File: config.mk
export PLATFORM = asap7
export DESIGN_NAME = fetch_unit
export DESIGN_NICKNAME = d
export VERILOG_FILES = /design/src/rtl/core_pkg.sv /design/src/rtl/fetch_timer.sv /design/src/rtl/fetch_unit.sv
export SDC_FILE = /design/constraint.sdc
export NUM_CORES = 1
export LEC_CHECK = 0
export BUFFER_PORTS_ARGS = -buffer_cell BUFx2_ASAP7_75t_R
export CORE_ASPECT_RATIO = 0.5
export CORE_MARGIN = 2
export CORE_UTILIZATION = 53
export CORNER = TC
export CTS_BUF_LIST = BUFx8_ASAP7_75t_R
export DETAILED_ROUTE_END_ITERATION = 8
export GPL_TIMING_DRIVEN = 0
export PLACE_DENSITY = 0.88
export SYNTH_ARGS = -nofsm -noshare
export SYNTH_HDL_FRONTEND = slang
export SYNTH_SLANG_ARGS = --single-unit
File: constraint.sdc
# times in ps, capacitances in fF
create_clock -name clk -period 325 [get_ports clk]
set_clock_uncertainty 15 [all_clocks]
set_input_delay 65 -clock clk [delete_from_list [all_inputs] [get_ports clk]]
set_output_delay 65 -clock clk [all_outputs]
set_load 0.5 [all_outputs]
File: src/rtl/core_pkg.sv
// Shared definitions for the 16-bit core: data width, opcode field position,
// HLT encoding and the fetch FSM state encoding.
package core_pkg;

  localparam int CORE_W  = 16;
  localparam int OPC_MSB = 15;
  localparam int OPC_LSB = 12;

  localparam logic [3:0] HLT_OPCODE = 4'hF;

  typedef enum logic [1:0] {
    FS_REQ   = 2'd0,
    FS_WAIT  = 2'd1,
    FS_VALID = 2'd2,
    FS_HALT  = 2'd3
  } fetch_state_e;

  function automatic logic is_hlt(input logic [CORE_W-1:0] word);
    return word[OPC_MSB:OPC_LSB] == HLT_OPCODE;
  endfunction

endpackage

File: src/rtl/fetch_timer.sv
// Saturating up-counter with synchronous clear and count enable; tc is high
// while the count sits at LIMIT.
module fetch_timer #(
  parameter int W     = 8,
  parameter int LIMIT = 14
) (
  input  logic clk,
  input  logic rst_n,
  input  logic clr,
  input  logic en,
  output logic tc
);

  localparam logic [W-1:0] LIMIT_V = W'(LIMIT);

  logic [W-1:0] count_reg;

  always_ff @(posedge clk) begin
    if (!rst_n) begin
      count_reg <= '0;
    end else if (clr) begin
      count_reg <= '0;
    end else if (en && (count_reg != LIMIT_V)) begin
      count_reg <= count_reg + 1'b1;
    end
  end

  assign tc = (count_reg == LIMIT_V);

endmodule

File: src/rtl/fetch_unit.sv
// PC owner and instruction fetch sequencer (REQ -> WAIT -> VALID, HLT freezes).
// Optional fetch timeout/retry is enabled by defining FETCH_TIMEOUT_EN.
module fetch_unit
  import core_pkg::*;
#(
  parameter logic [CORE_W-1:0] RESET_PC = 16'h0000,
  parameter int                MAX_WAIT = 15
) (
  input  logic              clk,
  input  logic              rst_n,
  output logic [CORE_W-1:0] pc_cur,
  input  logic [CORE_W-1:0] next_pc,
  input  logic              stall,
  output logic              imem_req,
  output logic [CORE_W-1:0] imem_addr,
  input  logic              imem_ack,
  input  logic [CORE_W-1:0] imem_rdata,
  output logic [CORE_W-1:0] instr,
  output logic              instr_valid,
  output logic              halted,
  output logic              fetch_err
);

  fetch_state_e      state_reg, state_next;
  logic [CORE_W-1:0] pc_reg, pc_next;
  logic [CORE_W-1:0] instr_reg, instr_next;
  logic              instr_valid_reg, instr_valid_next;
  logic              halted_reg, halted_next;
  logic              halt_pend_reg, halt_pend_next;
  logic              imem_req_reg, imem_req_next;
  logic              timeout;
  logic              unused_ok;

  // Instructions are halfword aligned, so next_pc[0] is never stored.
  assign unused_ok = next_pc[0] & (MAX_WAIT > 0);

`ifdef FETCH_TIMEOUT_EN
  logic timer_clr;
  logic timer_en;
  logic fetch_err_reg;

  assign timer_clr = (state_reg == FS_REQ);
  assign timer_en  = (state_reg == FS_WAIT) && !imem_ack;

  // tc rises during the MAX_WAIT-th ack-less WAIT cycle.
  fetch_timer #(
    .W     (8),
    .LIMIT (MAX_WAIT - 1)
  ) u_fetch_timer (
    .clk   (clk),
    .rst_n (rst_n),
    .clr   (timer_clr),
    .en    (timer_en),
    .tc    (timeout)
  );

  always_ff @(posedge clk) begin
    if (!rst_n) begin
      fetch_err_reg <= 1'b0;
    end else begin
      fetch_err_reg <= (state_reg == FS_WAIT) && !imem_ack && timeout;
    end
  end

  assign fetch_err = fetch_err_reg;
`else
  assign timeout   = 1'b0;
  assign fetch_err = 1'b0;
`endif

  always_comb begin
    state_next       = state_reg;
    pc_next          = pc_reg;
    instr_next       = instr_reg;
    instr_valid_next = instr_valid_reg;
    halted_next      = halted_reg;
    halt_pend_next   = halt_pend_reg;
    imem_req_next    = 1'b0;

    case (state_reg)
      // Reset leaves imem_req low, so the first REQ after reset spends one
      // extra cycle raising it; every later REQ is entered with it already set.
      FS_REQ: begin
        if (imem_req_reg) begin
          state_next = FS_WAIT;
        end else begin
          imem_req_next = 1'b1;
        end
      end

      FS_WAIT: begin
        if (imem_ack) begin
          instr_next       = imem_rdata;
          instr_valid_next = 1'b1;
          halt_pend_next   = is_hlt(imem_rdata);
          state_next       = FS_VALID;
        end else if (timeout) begin
          state_next    = FS_REQ;
          imem_req_next = 1'b1;
        end
      end

      FS_VALID: begin
        if (!stall) begin
          instr_valid_next = 1'b0;
          if (halt_pend_reg) begin
            halted_next = 1'b1;
            state_next  = FS_HALT;
          end else begin
            pc_next       = {next_pc[CORE_W-1:1], 1'b0};
            state_next    = FS_REQ;
            imem_req_next = 1'b1;
          end
        end
      end

      FS_HALT: begin
        state_next = FS_HALT;
      end

      default: begin
        state_next = FS_REQ;
      end
    endcase
  end

  always_ff @(posedge clk) begin
    if (!rst_n) begin
      state_reg       <= FS_REQ;
      pc_reg          <= RESET_PC;
      instr_reg       <= '0;
      instr_valid_reg <= 1'b0;
      halted_reg      <= 1'b0;
      halt_pend_reg   <= 1'b0;
      imem_req_reg    <= 1'b0;
    end else begin
      state_reg       <= state_next;
      pc_reg          <= pc_next;
      instr_reg       <= instr_next;
      instr_valid_reg <= instr_valid_next;
      halted_reg      <= halted_next;
      halt_pend_reg   <= halt_pend_next;
      imem_req_reg    <= imem_req_next;
    end
  end

  assign pc_cur      = pc_reg;
  assign imem_addr   = pc_reg;
  assign imem_req    = imem_req_reg;
  assign instr       = instr_reg;
  assign instr_valid = instr_valid_reg;
  assign halted      = halted_reg;

endmodule

==> results of run 1 <==
==> cells in the final DEF (no fill, tap or decap), types with 2 or more instances in the layout <==
cell type and count:
AND2x2 2, AND4x1 2, AO21x1 4, BUFx2 107, BUFx3 6, BUFx6f 4, BUFx8 5, DFFHQNx1 37
INVx1 39, INVx2 3, OA211x2 34, OR4x1 17, OR5x1 15, TIELOx1 3
==> power breakdown <==
part | internal [mW] | switching (mW)
Clock | 0.0540 | 0.0451
Combinational | 0.0427 | 0.0368
Sequential | 0.155 | 0.00456
==> path summary, 6_finish.rpt <==
path | start | to | slack [ps] | cells past startpoint
min reg2reg | halted | halted | 40 | 1
min | halted | halted | 40 | 1
max | imem_addr[14] | pc_cur[14] | 93 | 3
max reg2reg | halt_pend_reg | imem_addr[7] | 106 | 4
==> Yosys cell counts (2+ instances only) <==
library cell	number	area, um2
OA211x2	34	3.97
INVx1	36	1.57
AO21x1	4	0.350
DFFHQNx1	37	10.8
INVx2	3	0.175
OR5x1	15	1.75
BUFx2	24	1.75
AND2x2	2	0.175
BUFx6f	4	0.583
OR4x1	17	1.74
BUFx3	6	0.525
AND4x1	2	0.204
==> layout make-up <==
| type | instances | area, um2 | share of cell area, % |
|---|---|---|---|
| Clock inverter | 3 | 0.131 | 0.398 |
| Inverter | 40 | 1.82 | 5.53 |
| Sequential cell | 37 | 10.8 | 32.7 |
| Tie cell | 3 | 0.131 | 0.398 |
| Tap cell | 34 | 0.991 | 3.01 |
| Buffer | 35 | 3.12 | 9.46 |
| Multi-Input combinational cell | 81 | 9.07 | 27.5 |
| Timing Repair Buffer | 83 | 6.05 | 18.3 |
| Clock buffer | 5 | 0.875 | 2.65 |
==> kinds of logic (layout without fill, tap and decap cells) <==
family / Yosys count / count (layout) / share of synthesized area (%)
compound gates: 41 / 41 / 19.0
buf+inv: 75 / 166 / 19.9
flops: 37 / 37 / 43.4
other cells: 1 / 3 / 0.176
simple gates: 40 / 40 / 17.5
==> critical path, stage by stage (launching register included) <==
cell and delay, ps:
DFFHQNx1 50, INVx1 16, BUFx2 22, BUFx2 18
==> metal layers <==
layer,track usage (%),share of wire (%),up-vias
M3,11.7,44,190
M7,0,0,-
M5,3.96,11,0
M2,12.8,34,1060
M6,0,0,0
M4,3.13,11,67
M1,-,-,850
==> flow_metrics.tcl, run 1 <==
set metrics [dict create \
    slew_viol_final 0 \
    cts_tree "built" \
    cts_resized 0 \
    synth_flop_cell "DFFHQNx1" \
    via_count 2167 \
    fin_crit_sh_pct 71.5 \
    dr_wl_m4_um 71 \
    nets 322 \
    ctsHoldBuffers 0 \
    place_congestion 0.578 \
    n_antenna_cell 0 \
    dieHeight_um 8.84 \
    preCtsSetupSlack_ps 83.6 \
    hold_ws_ps 40.2 \
    arrival_ps 152 \
    overflow 0 \
    power.density_mw_per_mm2 10300 \
    cp-end-kind "primary output" \
    area_delta_synth_final_pct 32.7 \
    finalInstanceArea_um2 33.0 \
    crit_fanout 3 \
    vdd_ir_drop_max_v 0.00478 \
    largest_register_ffs 16 \
    hold_violations 0 \
    ios 88 \
    wl_um 645 \
    status "completed" \
    clockBufferDepth 2 \
    ant_nets 0 \
    yosysWarnings 1 \
    fin_cells 321 \
    synth_cells 194 \
    cts-root-buf "BUFx8" \
    insertion_delay_ps 47 \
    placed_area_um2 32.0 \
    clkTransAtPathRegs_ps 15 \
    firstDrtPassIters 2 \
    p_leak_nw 34.3 \
    h-tree-depth 2 \
    netlist_area_um2 24.8 \
    die_x_um 13.7 \
    die-area_um2 121 \
    dpl.hpwl_um 521 \
    fin_ws_ps 92.8 \
    ys_ff_latch 37 \
    dr.first_iter.drc_count 43 \
    grt_pass1_vias 1969 \
    fill_cells 226 \
    critPathKind "reg -> out" \
    wl_m2_um 222 \
    slew_headroom_pct 83.5 \
    ys_async_sr_fraction_pct 0 \
    cp-start-kind "flop" \
    yosysSeqAreaShare_pct 43.4 \
    post_drt_wl_per_cell_um 2.01 \
    grt_max_degree 11 \
    grt_use_total_pct 6.42 \
    dpl.cell_count 313 \
    worst_slew_pin_slew_ps 52.9 \
    core_area_um2 44.1 \
    post-route-util_pct 74.8 \
    ys_types 22 \
    layout-drive-gt1-share_pct 57.8 \
    placementRows 17 \
    drv_cap 0 \
    hold_path.class "reg -> reg" \
    avgViaCountPerCell 6.75 \
    setup_tns_ps 0 \
    synth.avg_cell_area_um2 0.128 \
    cts_buffers 5 \
    io_buffers 83 \
    setup_viol 0 \
    m3_length_um 281 \
    fmax_ghz 4.31 \
    min_period_ps 232 \
    finalPower_uw 338 \
    grt_setup_unrepaired "false" \
    grt_pass1_wl_um 1010 \
    cts.sinks 37 \
    drc_errors 0 \
    cts_setup_buffers 0 \
    initial_core_util_pct 56.3 \
    crit_required_ps 245 \
]
No activity file was read; power rests on OpenSTA's default activity.
==> inputs of run 2 (changes only) <==
--- a/config.mk
+++ b/config.mk
@@ -5,15 +5,16 @@
 export SDC_FILE = /design/constraint.sdc
 export NUM_CORES = 1
 export LEC_CHECK = 0
+export ABC_AREA = 1
 export BUFFER_PORTS_ARGS = -buffer_cell BUFx2_ASAP7_75t_R
 export CORE_ASPECT_RATIO = 0.5
 export CORE_MARGIN = 2
-export CORE_UTILIZATION = 53
+export CORE_UTILIZATION = 47
 export CORNER = TC
 export CTS_BUF_LIST = BUFx8_ASAP7_75t_R
 export DETAILED_ROUTE_END_ITERATION = 8
 export GPL_TIMING_DRIVEN = 0
-export PLACE_DENSITY = 0.88
+export PLACE_DENSITY = 0.8
 export SYNTH_ARGS = -nofsm -noshare
 export SYNTH_HDL_FRONTEND = slang
 export SYNTH_SLANG_ARGS = --single-unit
==> constraint.sdc (replaced) <==
# times in ps, capacitances in fF
create_clock -name clk -period 200 [get_ports clk]
set_clock_uncertainty 15 [all_clocks]
set_input_delay 40 -clock clk [delete_from_list [all_inputs] [get_ports clk]]
set_output_delay 40 -clock clk [all_outputs]
set_load 0.5 [all_outputs]
==> run 2 against run 1 <==
The flow now finishes with violations (setup timing). Synthesized cell count is 20% higher. Hold slack got worse by 40 ps. First-iteration DRC count shrank 47%. Highest routed layer unchanged. Clock power increased by 73%. Final cell count up 19%. Core utilization decreased by 6.5 points. Non-clock buffer count rose by 15. Sequential cell count is the same. Largest power group unchanged.
==> flow_metrics.tcl, run 2 <==
set metrics [dict create \
    ios 88 \
    nets 378 \
    critPathKind "reg -> reg" \
    seqPwrFrac_pct 43.1 \
    crit_fanout 10 \
    rr_endpoint "imem_addr[5]" \
    hold_violations 0 \
    synth_commonest_cells "38 x INVx1, 37 x DFFHQNx1, 35 x AOI21x1, 26 x NAND2x1, 22 x BUFx2" \
    wl_m2_um 245 \
    initial_core_util_pct 49.3 \
    h-tree-depth 2 \
    io_buffers 82 \
    setup_tns_ps -13.1 \
    slew_viol_final 0 \
    synth_top_area_cell "DFFHQNx1" \
    worst_slew_pin_slew_ps 70.4 \
    synth.avg_cell_area_um2 0.128 \
    yosys-top-cells-area "DFFHQNx1 36%, AOI21x1 14%, NAND3x1 8.1%" \
    cp-end-kind "flop" \
    p_sw_uw 170 \
    area_delta_synth_final_pct 38.5 \
    drc_errors 0 \
    m3_length_um 318 \
    preCtsSetupSlack_ps -22.4 \
    placed_area_um2 37.0 \
    drv_cap 0 \
    ys_ff_latch 37 \
    p_int_uw 405 \
    synth_flop_cell "DFFHQNx1" \
    hold_path.class "in -> reg" \
    die-area_um2 146 \
    fmax_ghz 4.94 \
    hp-start "imem_rdata[14]" \
    cts_buffers 5 \
    yosysSeqAreaShare_pct 36.5 \
    cts.sinks 37 \
    comb_power_share_pct 27.1 \
    worstHoldPathCells 3 \
    violations "setup timing" \
    fin_crit_sh_pct 101 \
    fin_cells 383 \
    largest_register_ffs 16 \
    grt_pass1_wl_um 1080 \
    yosysMostFrequentCell "INVx1" \
    p_leak_nw 45.1 \
    wl_um 693 \
    hold_ws_ps 0.275 \
    arrival_ps 221 \
    ant_nets 0 \
    post-route-util_pct 68.3 \
    clockPowerShare_pct 29.7 \
    crit_required_ps 218 \
    synth_cells 232 \
    status "complete, but fails checks" \
    cts-root-buf "BUFx8" \
    finalPower_uw 575 \
    worstReg2RegStart "state_reg[1]" \
    min_period_ps 202 \
    setup_viol 13 \
    via_count 2272 \
    layout_commonest_cell "BUFx2" \
    hold_path_end "instr[14]" \
    insertion_delay_ps 47 \
    synth_top_cell_area_share_pct 36.5 \
    rrSetupSlack_ps -2 \
    netlist_area_um2 29.6 \
    dr_wl_m4_um 59 \
    cp-start-kind "flop" \
    yosysWarnings 1 \
    startpoint "state_reg[1]" \
    place_congestion 0.506 \
    dieHeight_um 9.61 \
    n_antenna_cell 0 \
    clkTransAtPathRegs_ps 16 \
    die_x_um 15.2 \
    reg2reg_depth 6 \
    fin_ws_ps -2.47 \
    final_cell_mix "97 x BUFx2, 37 x DFFHQNx1, 35 x AOI21x1" \
    overflow 0 \
    layout-drive-gt1-share_pct 50.7 \
    firstDrtPassIters 4 \
    switching_share_pct 29.5 \
    slew_headroom_pct 78.0 \
    grt_pass1_vias 2179 \
    clockBufferDepth 2 \
    avgViaCountPerCell 5.93 \
    dpl.cell_count 356 \
    grt_use_total_pct 5.75 \
    core_area_um2 60.1 \
    ys_async_sr_fraction_pct 0 \
    placementRows 20 \
    grt_max_degree 13 \
    ys_types 25 \
    vdd_ir_drop_max_v 0.00784 \
    power.density_mw_per_mm2 14000 \
    finalInstanceArea_um2 41.0 \
    cts_tree "built" \
    dr.first_iter.drc_count 23 \
    post_drt_wl_per_cell_um 1.81 \
    dpl.hpwl_um 544 \
    grt_setup_unrepaired "true" \
]
run 2: worst max-delay path by stage:
stage                    to  slack, ps  depth (start not counted)
5_1_grt            instr[5]         -6                          7
3_5_place_dp       instr[4]        -22                          7
2_1_floorplan      instr[1]        -12                          7
3_3_place_gp       instr[2]        -21                          7
4_1_cts            instr[5]       -0.6                          7
6_report       imem_addr[5]         -2                          6
run 2: cell families after synthesis:
family	after synthesis	synth area share (%)
DFF	37	36.5
and+or+nand+nor	50	20.4
AOI/OAI and AO/OA	71	26.5
other	1	0.148
buffers and inverters	73	16.5
run 2: power by group through the flow:
stage / Sequential, mW / Combinational [mW] / Clock [mW]
detailed placement: 0.255 / 0.132 / 0
global placement: 0.255 / 0.130 / 0
CTS: 0.248 / 0.145 / 0.172
global route: 0.248 / 0.164 / 0.180
finish: 0.248 / 0.156 / 0.171
floorplan: 0.255 / 0.0951 / 0
run 2: what timing repair did:
item,CTS,global route
hold endpoints to repair,2,6
hold buffers,2,6
endpoints found under the setup margin,39,35
pin swaps,2,10
gates resized for setup,20,12
setup buffers,23,2
cloned,1,0
run 2: layer usage:
| metal | part of all wire (%) | vias up | GRT usage (%) |
|---|---|---|---|
| M1 | - | 926 | - |
| M2 | 35 | 1163 | 10.9 |
| M3 | 46 | 121 | 11.4 |
| M4 | 8.5 | 62 | 2.85 |
| M5 | 10 | 0 | 3.07 |
| M6 | 0 | 0 | 0 |
| M7 | 0 | - | 0 |
run 2: layout make-up:
cell class              count  area (um2)
plain buffers              17        2.06
clock buffers               5       0.875
clock inverters             3       0.204
fillers                   297        19.1
inverters                  41        2.17
multi-input cells         121        14.5
flip-flops and latches     37        10.8
well taps                  40        1.17
tie cells                   3       0.131
repair buffers            116        9.13
run 2: critical path, cell delays in order, from the launching register on:
cell,delay (ps)
DFFHQNx1,54
BUFx6f,26
BUFx6f,19
NOR3x2,20
BUFx12f,26
NAND3x1,12
AOI21x1,14
==> inputs of run 3 (changes only) <==
--- a/config.mk
+++ b/config.mk
@@ -9,12 +9,12 @@
 export BUFFER_PORTS_ARGS = -buffer_cell BUFx2_ASAP7_75t_R
 export CORE_ASPECT_RATIO = 0.5
 export CORE_MARGIN = 2
-export CORE_UTILIZATION = 47
+export CORE_UTILIZATION = 52
 export CORNER = TC
-export CTS_BUF_LIST = BUFx8_ASAP7_75t_R
+export CTS_BUF_LIST = BUFx2_ASAP7_75t_R
 export DETAILED_ROUTE_END_ITERATION = 8
 export GPL_TIMING_DRIVEN = 0
-export PLACE_DENSITY = 0.8
+export PLACE_DENSITY = 0.93
 export SYNTH_ARGS = -nofsm -noshare
 export SYNTH_HDL_FRONTEND = slang
 export SYNTH_SLANG_ARGS = --single-unit
==> constraint.sdc (replaced) <==
# times in ps, capacitances in fF
create_clock -name clk -period 199 [get_ports clk]
set_clock_uncertainty 15 [all_clocks]
set_input_delay 39.8 -clock clk [delete_from_list [all_inputs] [get_ports clk]]
set_output_delay 39.8 -clock clk [all_outputs]
set_load 0.5 [all_outputs]
==> run 3 against run 2 <==
Largest cell class is now buffers. The flow still finishes with violations (setup timing). Register-to-register slack worse by 13 ps. First-iteration DRC count increased by 52%. Final area grew 13%. Die area is 6.4% lower. Sequential share of layout area down 3.0 points. Sequential cell count did not move. Final cell count is 14% higher. Via count increased by 17%. Global-route usage grew 1.3 points. Clock power shrank 34%. Critical endpoint is now pc_cur[13]. Non-clock buffer count increased by 55. Wire length is 29% higher.
==> flow_metrics.tcl, run 3 (synthesis gave the netlist of run 2 again) <==
set metrics [dict create \
    grt_use_total_pct 7.02 \
    crit_fanout 3 \
    largest_register_ffs 16 \
    hold_violations 0 \
    post_drt_wl_per_cell_um 2.04 \
    ant_nets 0 \
    setup_viol 79 \
    die_x_um 14.7 \
    drv_cap 0 \
    crit_required_ps 144 \
    h-tree-depth 2 \
    dieHeight_um 9.34 \
    layout-drive-gt1-share_pct 59.0 \
    hold_path.class "in -> reg" \
    critPathKind "reg -> out" \
    io_buffers 82 \
    dpl.cell_count 354 \
    grt_pass1_vias 2549 \
    dr_wl_m4_um 78 \
    wl_um 891 \
    cts_buffers 5 \
    min_period_ps 220 \
    startpoint "imem_addr[13]" \
    grt_setup_unrepaired "true" \
    fin_ws_ps -20.6 \
    layout_commonest_cell "BUFx3" \
    n_antenna_cell 0 \
    ios 88 \
    die-area_um2 137 \
    power.density_mw_per_mm2 12200 \
    fin_crit_sh_pct 110 \
    m3_length_um 454 \
    arrival_ps 165 \
    status "complete, but fails checks" \
    vdd_ir_drop_max_v 0.00604 \
    clkTransAtPathRegs_ps 40 \
    slew_viol_final 0 \
    fin_cells 436 \
    cp-start-kind "flop" \
    cts-root-buf "BUFx2" \
    p_leak_nw 55.9 \
    hp-start "imem_rdata[1]" \
    drc_errors 0 \
    place_congestion 0.519 \
    firstDrtPassIters 3 \
    cts.sinks 37 \
    worstReg2RegStart "state_reg[1]" \
    avgViaCountPerCell 6.11 \
    core_area_um2 54.3 \
    cts_tree "built" \
    dr.first_iter.drc_count 35 \
    overflow 0 \
    finalPower_uw 562 \
    grt_max_degree 13 \
    slew_headroom_pct 77.9 \
    nets 433 \
    grt_pass1_wl_um 1250 \
    worst_slew_pin_slew_ps 70.6 \
    via_count 2665 \
    wl_m2_um 291 \
    initial_core_util_pct 54.5 \
    placementRows 19 \
    clockBufferDepth 2 \
    final_cell_mix "90 x BUFx3, 82 x BUFx2, 37 x DFFHQNx1" \
    insertion_delay_ps 55 \
    fmax_ghz 4.55 \
    cp-end-kind "primary output" \
    violations "setup timing" \
    area_delta_synth_final_pct 56.3 \
    dpl.hpwl_um 549 \
]
## run 3: cell types whose count changed in the layout (fill, tap and decap cells not counted), sizes merged
cell,previous run,this run
BUF,138,193
## run 3: timing repair
item / 4_1_cts / 5_1_grt
pin swaps: 19 / 22
gates resized for setup: 88 / 22
gates cloned: 2 / 2
hold buffers: 32 / 4
setup buffers: 28 / 9
setup endpoints to repair: 81 / 84
hold endpoints to repair: 34 / 6
## run 3: cell type report
cell class	instances	area, um2
clock buffer	5	0.365
clock inverter	3	0.219
sequential	37	10.8
fill	192	8.05
tap	38	1.11
tie	3	0.131
inverter	41	2.22
multi-input combinational	121	14.7
timing repair buffer	159	13.6
buffer	29	3.13
## run 3: report_power, final
part,switching [mW],internal (mW),total (mW)
clock network,0.0812,0.0315,0.113
logic,0.0975,0.105,0.202
registers,0.00690,0.240,0.247
total,0.186,0.377,0.562
## run 3: metal layers
| layer | up-vias | GRT usage, % | share of wire [%] |
|---|---|---|---|
| M3 | 181 | 15.5 | 51 |
| M6 | 0 | 0 | 0 |
| M2 | 1384 | 12.9 | 33 |
| M4 | 62 | 2.37 | 8.8 |
| M7 | - | 0 | 0 |
| M5 | 0 | 3.12 | 7.4 |
| M1 | 1038 | - | - |
## run 3: through the flow
step	hold slack [ps]	utilization, %	worst slack (ps)	instance area, um2	setup TNS [ps]
floorplan	25.9	-	-13.1	29.8	-259
global placement	38.9	68.0	-21.1	36.9	-486
detailed placement	40.1	68.0	-24.5	36.9	-550
CTS	0.376	81.6	-17.9	44.3	-340
global route	-0.310	85.2	-26.1	46.2	-1059
finish	1.07	85.2	-20.6	46.2	-581
## run 3: worst paths after layout
kind	end	slack (ps)	cells after the start
worst max-delay path	pc_cur[13]	-21	3
worst min-delay path	instr[1]	1	4
worst max register to register	instr[4]	-16	6
worst min register to register	instr[13]	50	2
## run 3: worst max-delay path: stages, from the launching register on
cell	delay, ps
DFFHQNx1	62
INVx2	12
BUFx3	19
BUFx3	16
